This design was run with a modified .lib file in place of the original IHP SG13G2 PDK's. Gate delays, capacitances and power were changed (see the excerpt below), so these are not the results of the original IHP SG13G2. The PDK's .lef, .gds and wire RC files are unchanged.

## config.mk

```make
export PLATFORM = ihp-sg13g2
export DESIGN_NAME = edge_detector_multi
export DESIGN_NICKNAME = d
export VERILOG_FILES = /design/src/rtl/edge_pkg.sv /design/src/rtl/edge_channel.sv /design/src/rtl/edge_detector_multi.sv
export SDC_FILE = /design/constraint.sdc
export NUM_CORES = 1
export LEC_CHECK = 0
export ABC_AREA = 1
export BUFFER_PORTS_ARGS = -buffer_cell sg13g2_buf_2
export CORE_AREA = 18 18 81 84
export DETAILED_ROUTE_END_ITERATION = 8
export DIE_AREA = 0 0 99 102
export LIB_FILES = /design/modified/sg13g2_stdcell_typ_1p20V_25C.lib
export PLACE_DENSITY = 0.62
export SYNTH_ARGS = -nofsm -noshare
export SYNTH_HDL_FRONTEND = slang
export SYNTH_SLANG_ARGS = --single-unit
```

## constraint.sdc

```tcl
create_clock -name clk -period 1.2 [get_ports clk]
set_input_delay 0 -clock clk [delete_from_list [all_inputs] [get_ports clk]]
set_output_delay 0 -clock clk [all_outputs]
set_load 0.1 [all_outputs]
```

## src/rtl/edge_pkg.sv

```systemverilog
// edge_pkg: shared mode encodings and debounce counter sizing for edge_detector_multi.
package edge_pkg;
   localparam logic [1:0] MODE_OFF  = 2'b00;
   localparam logic [1:0] MODE_RISE = 2'b01;
   localparam logic [1:0] MODE_FALL = 2'b10;
   localparam logic [1:0] MODE_BOTH = 2'b11;
   function automatic int cnt_width(input int debounce_cycles);
      return (debounce_cycles <= 2) ? 1 : $clog2(debounce_cycles);
   endfunction
endpackage

```

## src/rtl/edge_channel.sv

```systemverilog
// edge_channel: one input line -- synchroniser, debounce filter, edge classifier, sticky flag.
// Ports: clk, rst (async, active-high); signal raw input; mode {fall_en, rise_en};
//        clr sticky clear; out one-cycle edge pulse; level debounced level;
//        pending sticky flag; pending_next next-state of pending for the top-level OR register.
module edge_channel
   import edge_pkg::*;
#(
   parameter int SYNC_STAGES     = 2,
   parameter int DEBOUNCE_CYCLES = 1
) (
   input  logic       clk,
   input  logic       rst,
   input  logic       signal,
   input  logic [1:0] mode,
   input  logic       clr,
   output logic       out,
   output logic       level,
   output logic       pending,
   output logic       pending_next
);
   localparam int CW = cnt_width(DEBOUNCE_CYCLES);
   logic [SYNC_STAGES-1:0] sh;
   logic [CW-1:0]          cnt;
   logic                   sync, accept, hit;
   assign sync = sh[SYNC_STAGES-1];
   // The new value has differed from level for DEBOUNCE_CYCLES consecutive cycles.
   assign accept = (sync != level) && (cnt == CW'(DEBOUNCE_CYCLES - 1));
   // sync is the level being accepted: 1 means a rise, 0 a fall.
   assign hit = accept && (sync ? mode[0] : mode[1]);
   // Set wins over a simultaneous clear.
   assign pending_next = hit || (pending && !clr);
   always_ff @(posedge clk or posedge rst) begin
      if (rst) begin
         sh      <= '0;
         cnt     <= '0;
         level   <= 1'b0;
         out     <= 1'b0;
         pending <= 1'b0;
      end else begin
         sh      <= {sh[SYNC_STAGES-2:0], signal};
         cnt     <= (sync == level || accept) ? '0 : cnt + 1'b1;
         level   <= accept ? sync : level;
         out     <= hit;
         pending <= pending_next;
      end
   end
endmodule

```

## src/rtl/edge_detector_multi.sv

```systemverilog
// edge_detector_multi: CHANNELS independent synchronised, debounced, mode-selected edge detectors.
// Ports: clk, rst (async, active-high); signal raw inputs; mode 2 bits per channel
//        (00 off, 01 rise, 10 fall, 11 both); clr per-channel sticky clear;
//        out edge pulses; level debounced levels; pending sticky flags;
//        any_pending registered OR of pending.
module edge_detector_multi
   import edge_pkg::*;
#(
   parameter int CHANNELS        = 4,
   parameter int SYNC_STAGES     = 2,
   parameter int DEBOUNCE_CYCLES = 1
) (
   input  logic                  clk,
   input  logic                  rst,
   input  logic [CHANNELS-1:0]   signal,
   input  logic [2*CHANNELS-1:0] mode,
   input  logic [CHANNELS-1:0]   clr,
   output logic [CHANNELS-1:0]   out,
   output logic [CHANNELS-1:0]   level,
   output logic [CHANNELS-1:0]   pending,
   output logic                  any_pending
);
   logic [CHANNELS-1:0] pending_next;
   for (genvar i = 0; i < CHANNELS; i++) begin : g_ch
      edge_channel #(
         .SYNC_STAGES    (SYNC_STAGES),
         .DEBOUNCE_CYCLES(DEBOUNCE_CYCLES)
      ) u_ch (
         .clk         (clk),
         .rst         (rst),
         .signal      (signal[i]),
         .mode        (mode[2*i +: 2]),
         .clr         (clr[i]),
         .out         (out[i]),
         .level       (level[i]),
         .pending     (pending[i]),
         .pending_next(pending_next[i])
      );
   end
   // Registered from the next-state so it lines up with pending.
   always_ff @(posedge clk or posedge rst) begin
      if (rst) any_pending <= 1'b0;
      else     any_pending <= |pending_next;
   end
endmodule

```

## ihp-sg13g2_excerpts/config.mk

```make
# Excerpt of ihp-sg13g2/config.mk
# A value set with ?= is a default, which the design's own settings replace.
export DONT_USE_CELLS += \
sg13g2_lgcp_1 \
sg13g2_sighold \
sg13g2_slgcp_1 \
sg13g2_dfrbp_2
export IO_PLACER_V ?= Metal2
export IO_PLACER_H ?= Metal3
export MIN_ROUTING_LAYER    ?= Metal2
export MAX_ROUTING_LAYER    ?= Metal5
```

## ihp-sg13g2_excerpts/tech.lef

```lef
# Excerpt of ihp-sg13g2/lef/sg13g2_tech.lef
LAYER Metal1
  TYPE ROUTING ;
  DIRECTION HORIZONTAL ;
  PITCH 0.42 ;
  WIDTH 0.16 ;
END Metal1
LAYER Metal2
  TYPE ROUTING ;
  DIRECTION VERTICAL ;
  PITCH 0.48 ;
  WIDTH 0.20 ;
END Metal2
LAYER Metal3
  TYPE ROUTING ;
  DIRECTION HORIZONTAL ;
  PITCH 0.42 ;
  WIDTH 0.20 ;
END Metal3
LAYER Metal4
  TYPE ROUTING ;
  DIRECTION VERTICAL ;
  PITCH 0.48 ;
  WIDTH 0.20 ;
END Metal4
LAYER Metal5
  TYPE ROUTING ;
  DIRECTION HORIZONTAL ;
  PITCH 0.42 ;
  WIDTH 0.20 ;
END Metal5
# Excerpt of ihp-sg13g2/lef/sg13g2_stdcell.lef
SITE CoreSite
  CLASS CORE ;
  SIZE 0.48 BY 3.78 ;
END CoreSite
```

## ihp-sg13g2_excerpts/setRC.tcl

```tcl
# Excerpt of ihp-sg13g2/setRC.tcl
# kohm/um and pF/um, for estimates until the routed wires are extracted.
set_layer_rc -layer Metal2 -resistance 2.53519E-03 -capacitance 1.69121E-04
set_layer_rc -layer Metal3 -resistance 1.54329E-03 -capacitance 1.82832E-04
set_layer_rc -layer Metal4 -resistance 6.31424E-04 -capacitance 1.66454E-04
set_layer_rc -layer Metal5 -resistance 6.84051E-04 -capacitance 8.57431E-05
set_wire_rc -signal -resistance 2.07259E-03 -capacitance 1.73072E-04
set_wire_rc -clock -resistance 2.48603E-03 -capacitance 1.44812E-04
```

## ihp-sg13g2_excerpts/modified/cells.lib

```liberty
/* modified .lib (not the original values) */
/* Excerpt of the modified library that the flow read. Cells: for some kinds of gate, the type with
   the most instances after synthesis of the first run. Some cells of the worst setup path after
   synthesis of the first run are included. Delay tables are given for some arcs of that path, cut
   to the rows and columns near its slews and loads. Further tables are examples, with their first
   few index points only. Everything else is left out. */
/* /design/modified/sg13g2_stdcell_typ_1p20V_25C.lib (modified) */
library (sg13g2_stdcell_typ_1p20V_25C) {
  delay_model : table_lookup;
  capacitive_load_unit (1,pf);
  leakage_power_unit : "1pW";
  time_unit : "1ns";
  voltage_unit : "1V";
  nom_voltage : 1.2;
  power_lut_template (POWER_7x7ds1) {
    variable_1 : input_transition_time;
    variable_2 : total_output_net_capacitance;
  }
  lu_table_template (TIMING_DELAY_7x7ds1) {
    variable_1 : input_net_transition;
    variable_2 : total_output_net_capacitance;
  }
  power_lut_template (passive_POWER_7x1ds1) {
    variable_1 : input_transition_time;
  }
  cell (sg13g2_buf_1) {
    area : 7.2576;
    cell_leakage_power : 113.627;
    pin (X) {
      direction : "output";
      function : "A";
      timing () {
        related_pin : "A";
        timing_sense : positive_unate;
        timing_type : combinational;
        cell_rise (TIMING_DELAY_7x7ds1) {
          index_1 ("0.0186, 0.0966");
          index_2 ("0.001, 0.0234");
          values ( \
            "0.0337966, 0.0784142", \
            "0.0564225, 0.101475" \
          );
        }
      }
      internal_power () {
        related_pin : "A";
        rise_power (POWER_7x7ds1) {
          index_1 ("0.0186, 0.0966, 0.174");
          index_2 ("0.001, 0.0234");
          values ( \
            "0.00640015, 0.00685935", \
            "0.00609622, 0.0064726", \
            "0.00613876, 0.00641488" \
          );
        }
      }
    }
    pin (A) {
      direction : "input";
      capacitance : 0.00294241;
    }
  }
  cell (sg13g2_dfrbpq_1) {
    area : 48.9888;
    cell_leakage_power : 342.046;
    pin (Q) {
      direction : "output";
      function : "IQ";
      timing () {
        related_pin : "CLK";
        timing_sense : non_unate;
        timing_type : rising_edge;
        cell_rise (TIMING_DELAY_7x7ds1) {
          index_1 ("0.0186, 0.0966");
          index_2 ("0.001, 0.0234, 0.039");
          values ( \
            "0.117234, 0.166167, 0.198654", \
            "0.145412, 0.194776, 0.227351" \
          );
        }
      }
    }
    pin (CLK) {
      direction : "input";
      capacitance : 0.0026035;
      internal_power () {
        rise_power (passive_POWER_7x1ds1) {
          index_1 ("0.0186, 0.0966");
          values ( \
            "0.0121515, 0.0117266" \
          );
        }
      }
    }
    pin (D) {
      direction : "input";
      capacitance : 0.00133444;
    }
    pin (RESET_B) {
      direction : "input";
      capacitance : 0.00478146;
    }
    ff (IQ,IQN) {
      clear : "RESET_B'";
      clocked_on : "CLK";
      next_state : "D";
    }
  }
  cell (sg13g2_inv_2) {
    area : 7.2576;
    cell_leakage_power : 134.773;
    pin (Y) {
      direction : "output";
      function : "!(A)";
      timing () {
        related_pin : "A";
        timing_sense : negative_unate;
        timing_type : combinational;
        cell_fall (TIMING_DELAY_7x7ds1) {
          index_1 ("0.0186, 0.0966");
          index_2 ("0.001, 0.0468, 0.078");
          values ( \
            "0.0173028, 0.0716669, 0.106156", \
            "0.0342181, 0.117249, 0.15504" \
          );
        }
      }
    }
    pin (A) {
      direction : "input";
      capacitance : 0.00556138;
    }
  }
  cell (sg13g2_nand2_1) {
    area : 7.2576;
    pin (Y) {
      direction : "output";
      function : "!(A*B)";
      timing () {
        related_pin : "B";
        timing_sense : negative_unate;
        timing_type : combinational;
        cell_fall (TIMING_DELAY_7x7ds1) {
          index_1 ("0.0186, 0.0966");
          index_2 ("0.001, 0.0234");
          values ( \
            "0.0273475, 0.0999765", \
            "0.0465616, 0.128747" \
          );
        }
      }
    }
    pin (A) {
      direction : "input";
      capacitance : 0.00375171;
    }
    pin (B) {
      direction : "input";
      capacitance : 0.00387156;
    }
  }
  cell (sg13g2_nand3_1) {
    area : 9.072;
    pin (Y) {
      direction : "output";
      function : "!(A*B*C)";
      timing () {
        related_pin : "A";
        timing_sense : negative_unate;
        timing_type : combinational;
        cell_rise (TIMING_DELAY_7x7ds1) {
          index_1 ("0.0186, 0.0966");
          index_2 ("0.001, 0.0234");
          values ( \
            "0.0199825, 0.069722", \
            "0.0384495, 0.103247" \
          );
        }
      }
    }
    pin (A) {
      direction : "input";
      capacitance : 0.0037437;
    }
    pin (B) {
      direction : "input";
      capacitance : 0.00391234;
    }
    pin (C) {
      direction : "input";
      capacitance : 0.00387292;
    }
  }
  cell (sg13g2_nand3b_1) {
    area : 12.7008;
    cell_leakage_power : 106.274;
    pin (Y) {
      direction : "output";
      function : "!(!A_N*B*C)";
      internal_power () {
        related_pin : "C";
        rise_power (POWER_7x7ds1) {
          index_1 ("0.0186, 0.0966, 0.174");
          index_2 ("0.001, 0.0234, 0.039");
          values ( \
            "0.00202532, 0.00203941, 0.0020099", \
            "0.00185601, 0.00195341, 0.00193926", \
            "0.00191048, 0.00190456, 0.0019306" \
          );
        }
      }
    }
    pin (A_N) {
      direction : "input";
      capacitance : 0.00288933;
    }
    pin (B) {
      direction : "input";
      capacitance : 0.00386502;
    }
    pin (C) {
      direction : "input";
      capacitance : 0.00388679;
    }
  }
  cell (sg13g2_nor2_1) {
    area : 7.2576;
    cell_leakage_power : 98.679;
    pin (Y) {
      direction : "output";
      function : "!(A+B)";
      timing () {
        related_pin : "A";
        timing_sense : negative_unate;
        timing_type : combinational;
        cell_rise (TIMING_DELAY_7x7ds1) {
          index_1 ("0.0186, 0.0966");
          index_2 ("0.001, 0.0234");
          values ( \
            "0.0343973, 0.141792", \
            "0.0538007, 0.167313" \
          );
        }
      }
    }
    pin (A) {
      direction : "input";
      capacitance : 0.00337515;
    }
    pin (B) {
      direction : "input";
      capacitance : 0.00324016;
    }
  }
}
```

Results with the modified .lib:
Use of the excerpt's cells after synthesis of the first run --
Instances and area:
- dfrbpq_1 | number 21, area of all instances 1028.8 µm²
- buf_1 | number 16, area of all instances 116.1 µm²
- nand3b_1 | number 7, area of all instances 88.9 µm²
- nand3_1 | number 5, area of all instances 45.4 µm²
- nand2_1 | number 5, area of all instances 36.3 µm²
- nor2_1 | number 2, area of all instances 14.5 µm²
- inv_2 | number 1, area of all instances 7.3 µm²
- types not in the excerpt (2) | number 5, area of all instances 41.7 µm²
- all cells | number 62, area of all instances 1378.9 µm²

Cell delays on the worst setup path before layout of the first run --
OpenSTA, ideal clock, no wires.
Start of the path: kind reg2reg, launch clock arrival 0.0000 ns
Arcs:
- dfrbpq_1 | timing arc CLK to Q, edges rise to rise, input transition 0.0000 ns, fanout 3, load 0.0126 pF, arc delay 0.1359 ns
- inv_2 | timing arc A to Y, edges rise to fall, input transition 0.0464 ns, fanout 1, load 0.0037 pF, arc delay 0.0271 ns
- nand3_1 | timing arc A to Y, edges fall to rise, input transition 0.0170 ns, fanout 2, load 0.0081 pF, arc delay 0.0352 ns
- nand3_1 | timing arc B to Y, edges rise to fall, input transition 0.0398 ns, fanout 2, load 0.0048 pF, arc delay 0.0651 ns
- nor2_1 | timing arc A to Y, edges fall to rise, input transition 0.0522 ns, fanout 1, load 0.0040 pF, arc delay 0.0576 ns
- nand2_1 | timing arc B to Y, edges rise to fall, input transition 0.0473 ns, fanout 1, load 0.0013 pF, arc delay 0.0356 ns
At the end point: data arrival time 0.3565 ns, data required time 1.1116 ns, path slack 0.7551 ns

Results with the modified .lib:
==> results.cfg, run 1 <==
[synthesis]
synth_top_area_share_pct = 74.6
synthDistinctLibCells = 9
netlist_instances = 62
synth_mux_area_share_pct = 0
synthTopCellsByArea = dfrbpq_1, buf_1, nand3b_1
synth.avg_cell_area_um2 = 22.2
synth-xor-area-share_pct = 0
synthFlopType = dfrbpq_1
synthTopCellsByCount = dfrbpq_1, buf_1, nand3b_1, nand2_1, nand3_1
syn_area_um2 = 1380
synth_area_leader_cell = dfrbpq_1
ys_ff_latch = 21
yosysWarnings = 1
synth-compound-area-share_pct = 0
synth.most_common_cell = dfrbpq_1
ys_seq_area_share_pct = 74.6
yosys.area_share.simple_pct = 16.1
synth_comb_area_leader = simple AND/OR/NAND/NOR gates
syn-num-nets = 80

[clocking]
clk_path_buf_depth = 2
clk_latency_ps = 130
numCtsBuffers = 5
htreeDepth = 2
clk_pin_slew_worst_paths_ps = 40
cts-root-buf = buf_2
clock_sinks = 21
cts_tree = done

[placed_design]
io_buffers = 30
place_congestion = 0.500
place_inst = 79
placed_area_um2 = 1560
dp_hpwl_mm = 1.66
place_ws_ps = 678

[global_routing]
grt_first_pass_wirelength_mm = 3.33
grt_pass1_vias = 561
grt_max_degree = 9
grt_use_total_pct = 3.18
antenna_found_initial = 0
globalRoute.totalOverflow = 0

[pwr]
total_power_uw = 1540
power.density_nw_per_um2 = 916
p_switching_uw = 305
seq_power_share_pct = 70.7
switching_share_pct = 19.8
clock_power_share_pct = 16.0
irDropWorstVdd_v = 0.00272
power.internal_uw = 1240
p_leak_uw = 0.114
comb_power_share_pct = 13.4

[worst_setup_path]
crit_required_ps = 1240
cp.arrival_ps = 540
timing.setup.critical_path_class = reg2reg
cp_max_fo = 3
start_kind = register
crit_path_end_kind = register

[drt]
ant_nets = 0
drtIter0Drc = 21
wirelength_mm = 2.07
vias = 472
wl_per_cell_um = 22.8
via_per_inst = 5.19
firstDrtPassIters = 4
route.detailed.drc = 0

[timing]
period_minus_slack_ps = 497
setup_viol = 0
timing.fmax_mhz = 2010
rsz0062_at_grt = false
skew_ps = 2.46
drv_fanout = 0
fin_tns_setup_ps = 0
post-route-period-util_pct = 41.4
worst_pin_slew_ps = 148
maxSlewViolCount = 0
maxSlewHeadroom_pct = 94.1
layout_setup_ws_ps = 703
finalHoldViolCount = 0

[die]
die_h_um = 102
die_w_um = 99
die-area_um2 = 10100
core_area_um2 = 4010
start_util_pct = 34.4
rows = 17
ioPinCount = 31
nWellTaps = 0

[final_layout]
finalNonFillerCells = 91
fin_area_um2 = 1680
drive_above_1_share_pct = 39.6
num_antenna_cells = 0
nets = 108
nFillCells = 247
area_growth_pct = 22.1

[job]
drv_cap = 0

[hold_path]
hold_path.class = in2reg

[status]
status = finished, final reports clean
sequential cells by signal, summed over array words and instances, names as in the netlist:
register,count
g_ch.u_ch.pending,4
g_ch.u_ch.out,4
g_ch.u_ch.sh,8
g_ch.u_ch.level,4
any_pending,1
layout make-up:
type                    count  area (um2)  share of cell area [%]
flip-flops and latches     21        1030                    61.1
multi-input cells          23         221                    13.1
repair buffers             37         359                    21.3
inverters                   2        12.7                   0.754
clock buffers               5        45.4                    2.69
clock inverters             3        16.3                   0.970
per-stage QoR:
step | hold WS, ps | utilization [%]
global placement | 63.1 | 38.8
global route | 1.54 | 42.0
finish | 12.5 | 42.0
detailed placement | 63.7 | 38.8
floorplan | 24.2 | -
CTS | 7.59 | 42.0
cells in the final DEF (no fill, tap or decap):
master | Yosys | layout
nand2b_1 | 4 | 4
nor2_1 | 2 | 2
buf_2 | 0 | 35
dfrbpq_1 | 21 | 21
inv_2 | 1 | 1
inv_1 | 1 | 4
dlygate4sd3_1 | 0 | 4
nand2_1 | 5 | 5
nand3b_1 | 7 | 7
buf_1 | 16 | 3
nand3_1 | 5 | 5
logic make-up (layout without fill, tap and decap cells):
family	count (synthesis)	count (layout)
and+or+nand+nor	23	23
DFF	21	21
buffers and inverters	18	47
critical path, cell delays in order (launching register included):
cell	delay, ps
dfrbpq_1	160
inv_2	30
nand3_1	40
nand3_1	80
nor2_1	70
nand2_1	40
metal layers:
metal   share of wire, %  wire length, um  vias up  GRT usage [%]
Metal5                 0                0        -              0
Metal4                 0                0        0              0
Metal3                52             1080        0           5.72
Metal2                48              995      216           7.10
Metal1                 -                -      256              -
power groups by stage:
stage	Clock [uW]	Combinational, uW	Sequential, uW
3_3_place_gp	0	199	1100
5_1_grt	283	217	1090
6_report	246	206	1090
2_1_floorplan	0	147	1110
3_5_place_dp	0	200	1100
4_1_cts	256	209	1090
timing repair:
| action | CTS | global route |
|---|---|---|
| setup buffers | 0 | 0 |
| gates resized for setup | 0 | 0 |
| hold endpoints to repair | 4 | 0 |
| hold buffers | 4 | 0 |
worst paths after layout:
check / slack [ps] / cells past startpoint / from / endpoint
max in group asynchronous: 820 / 4 / rst / g_ch[1].u_ch.pending
worst max register to register: 700 / 5 / g_ch[0].u_ch.level / any_pending
worst min register to register: 150 / 0 / g_ch[3].u_ch.sh[0] / g_ch[3].u_ch.sh[1]
min in group asynchronous: 90 / 2 / rst / g_ch[0].u_ch.sh[0]
worst min-delay path: 10 / 3 / mode[4] / g_ch[2].u_ch.out
worst max-delay path: 700 / 5 / g_ch[0].u_ch.level / any_pending
Power figures use the tool's default switching activity.
==> run 2, diff against run 1 <==
==> constraint.sdc (replaced) <==
create_clock -name clk -period 0.8 [get_ports clk]
set_input_delay 0 -clock clk [delete_from_list [all_inputs] [get_ports clk]]
set_output_delay 0 -clock clk [all_outputs]
set_load 0.1 [all_outputs]
Results with the modified .lib:
==> run 2 against run 1 <==
  * Hold slack about the same
  * Sequential power up 50%
  * Clock-buffer cell count unchanged
  * Largest cell class unchanged
  * Fmax up 1.4%
  * Final cell count up 2.2%
==> results.cfg, run 2 (same netlist as run 1, synthesis figures left out) <==
[drt]
firstDrtPassIters = 2
ant_nets = 0
wl_metal2_mm = 1.06
drtIter0Drc = 3
route.metal3.wl_mm = 1.11
route.detailed.drc = 0
wirelength_mm = 2.17
metal4_length_um = 0
via_per_inst = 4.83
vias = 449
wl_per_cell_um = 23.3

[worst_setup_path]
crit_path_end_kind = register
cp_max_fo = 3
rr_worst_depth = 5
start_kind = register
cp.arrival_ps = 540
r2r_slack_ps = 310
crit_path_frequent_cell = nand3_1
reg2reg_from = g_ch[0].u_ch.level
crit_required_ps = 850
timing.setup.critical_path_class = reg2reg
cp_slowest_cell = dfrbpq_1
cp-endpoint = any_pending
r2r-end = any_pending
max_stage_delay_ps = 160
cp_cell_sequence = inv_2, nand3_1, nand3_1, nor2_1, nand2_1
critPathLaunch = g_ch[0].u_ch.level

[placed_design]
io_buffers = 30
place_congestion = 0.505

[die]
start_util_pct = 34.4
rows = 17
core_area_um2 = 4010
die_h_um = 102
die-area_um2 = 10100
ioPinCount = 31
nWellTaps = 0
die_w_um = 99

[timing]
drv_fanout = 0
worst_pin_slew_ps = 148
skew_ps = 3.14
hold_slack_ps = 12.5
rsz0062_at_grt = false
maxSlewViolCount = 0
period_minus_slack_ps = 490
maxSlewHeadroom_pct = 94.1
fin_tns_setup_ps = 0
timing.fmax_mhz = 2040
setup_viol = 0
post-route-period-util_pct = 61.3
finalHoldViolCount = 0

[final_layout]
most-common-layout-cells = buf_2, dfrbpq_1, nand3b_1
nFillCells = 242
largest_register_ffs = 8
area_growth_pct = 24.5
largest_register = g_ch.u_ch.sh
drive_above_1_share_pct = 38.7
layout_commonest_cell = buf_2
num_antenna_cells = 0
nets = 110

[global_routing]
grt_use_total_pct = 3.35
grt_first_pass_wirelength_mm = 3.35
antenna_found_initial = 0
grt_max_degree = 9
grt_pass1_vias = 494
globalRoute.totalOverflow = 0

[clocking]
post_cts_resize_count = 0
htreeDepth = 2
post-cts-setup-buffers = 0
cts_tree = done
numCtsBuffers = 5
hold_buffers = 4
clk_path_buf_depth = 2
cts-root-buf = buf_2
clk_pin_slew_worst_paths_ps = 40
clock_sinks = 21
clk_latency_ps = 130

[status]
status = finished, final reports clean

[pwr]
p_leak_uw = 0.113
irDropWorstVdd_v = 0.00551
power.density_nw_per_um2 = 1350

[job]
drv_cap = 0

[hold_path]
hold_path.class = in2reg
-- run 2: worst max-delay path: cells and delay by family (launching register included) --
kind	cells	cell delay, ps
simple gates	4	230
flops	1	160
buf+inv	1	30
-- run 2: cell type report --
class                           count  area, um2  share of cell area, %
Multi-Input combinational cell     23        221                   12.9
Inverter                            2       12.7                  0.740
Sequential cell                    21       1030                   59.9
Clock buffer                        5       45.4                   2.64
Clock inverter                      3       16.3                  0.951
Timing Repair Buffer               39        392                   22.8
-- run 2: worst min path at each step --
| stage | slack [ps] | cells past startpoint | endpoint | start |
|---|---|---|---|---|
| finish | 10 | 3 | g_ch[0].u_ch.out | mode[1] |
| detailed placement | 60 | 1 | g_ch[0].u_ch.sh[0] | signal[0] |
| CTS | 3 | 3 | g_ch[1].u_ch.out | mode[2] |
| global route | 2 | 3 | g_ch[1].u_ch.out | mode[3] |
| global placement | 60 | 1 | g_ch[2].u_ch.sh[0] | signal[2] |
| floorplan | 20 | 0 | g_ch[0].u_ch.sh[0] | signal[0] |
-- run 2: routing by layer --
layer | GRT usage (%) | vias up | share of wire, %
Metal3 | 6.09 | 0 | 51
Metal2 | 7.38 | 187 | 49
Metal5 | 0 | - | 0
Metal4 | 0 | 0 | 0
Metal1 | - | 262 | -
-- run 2: power by group --
group | switching, uW | internal (uW) | total [uW]
Sequential | 20.6 | 1610 | 1630
Clock | 218 | 157 | 375
Combinational | 226 | 91.1 | 317
-- run 2: per-stage QoR --
stage	cells	total power, uW	utilization [%]	setup slack, ps	instance area [um2]
after floorplan	62	1880	-	330	1380
after global routing	93	2410	42.8	241	1720
final	93	2320	42.8	310	1720
after detailed placement	79	1950	38.8	299	1560
after CTS	91	2340	42.0	296	1680
after global placement	79	1950	38.8	296	1560
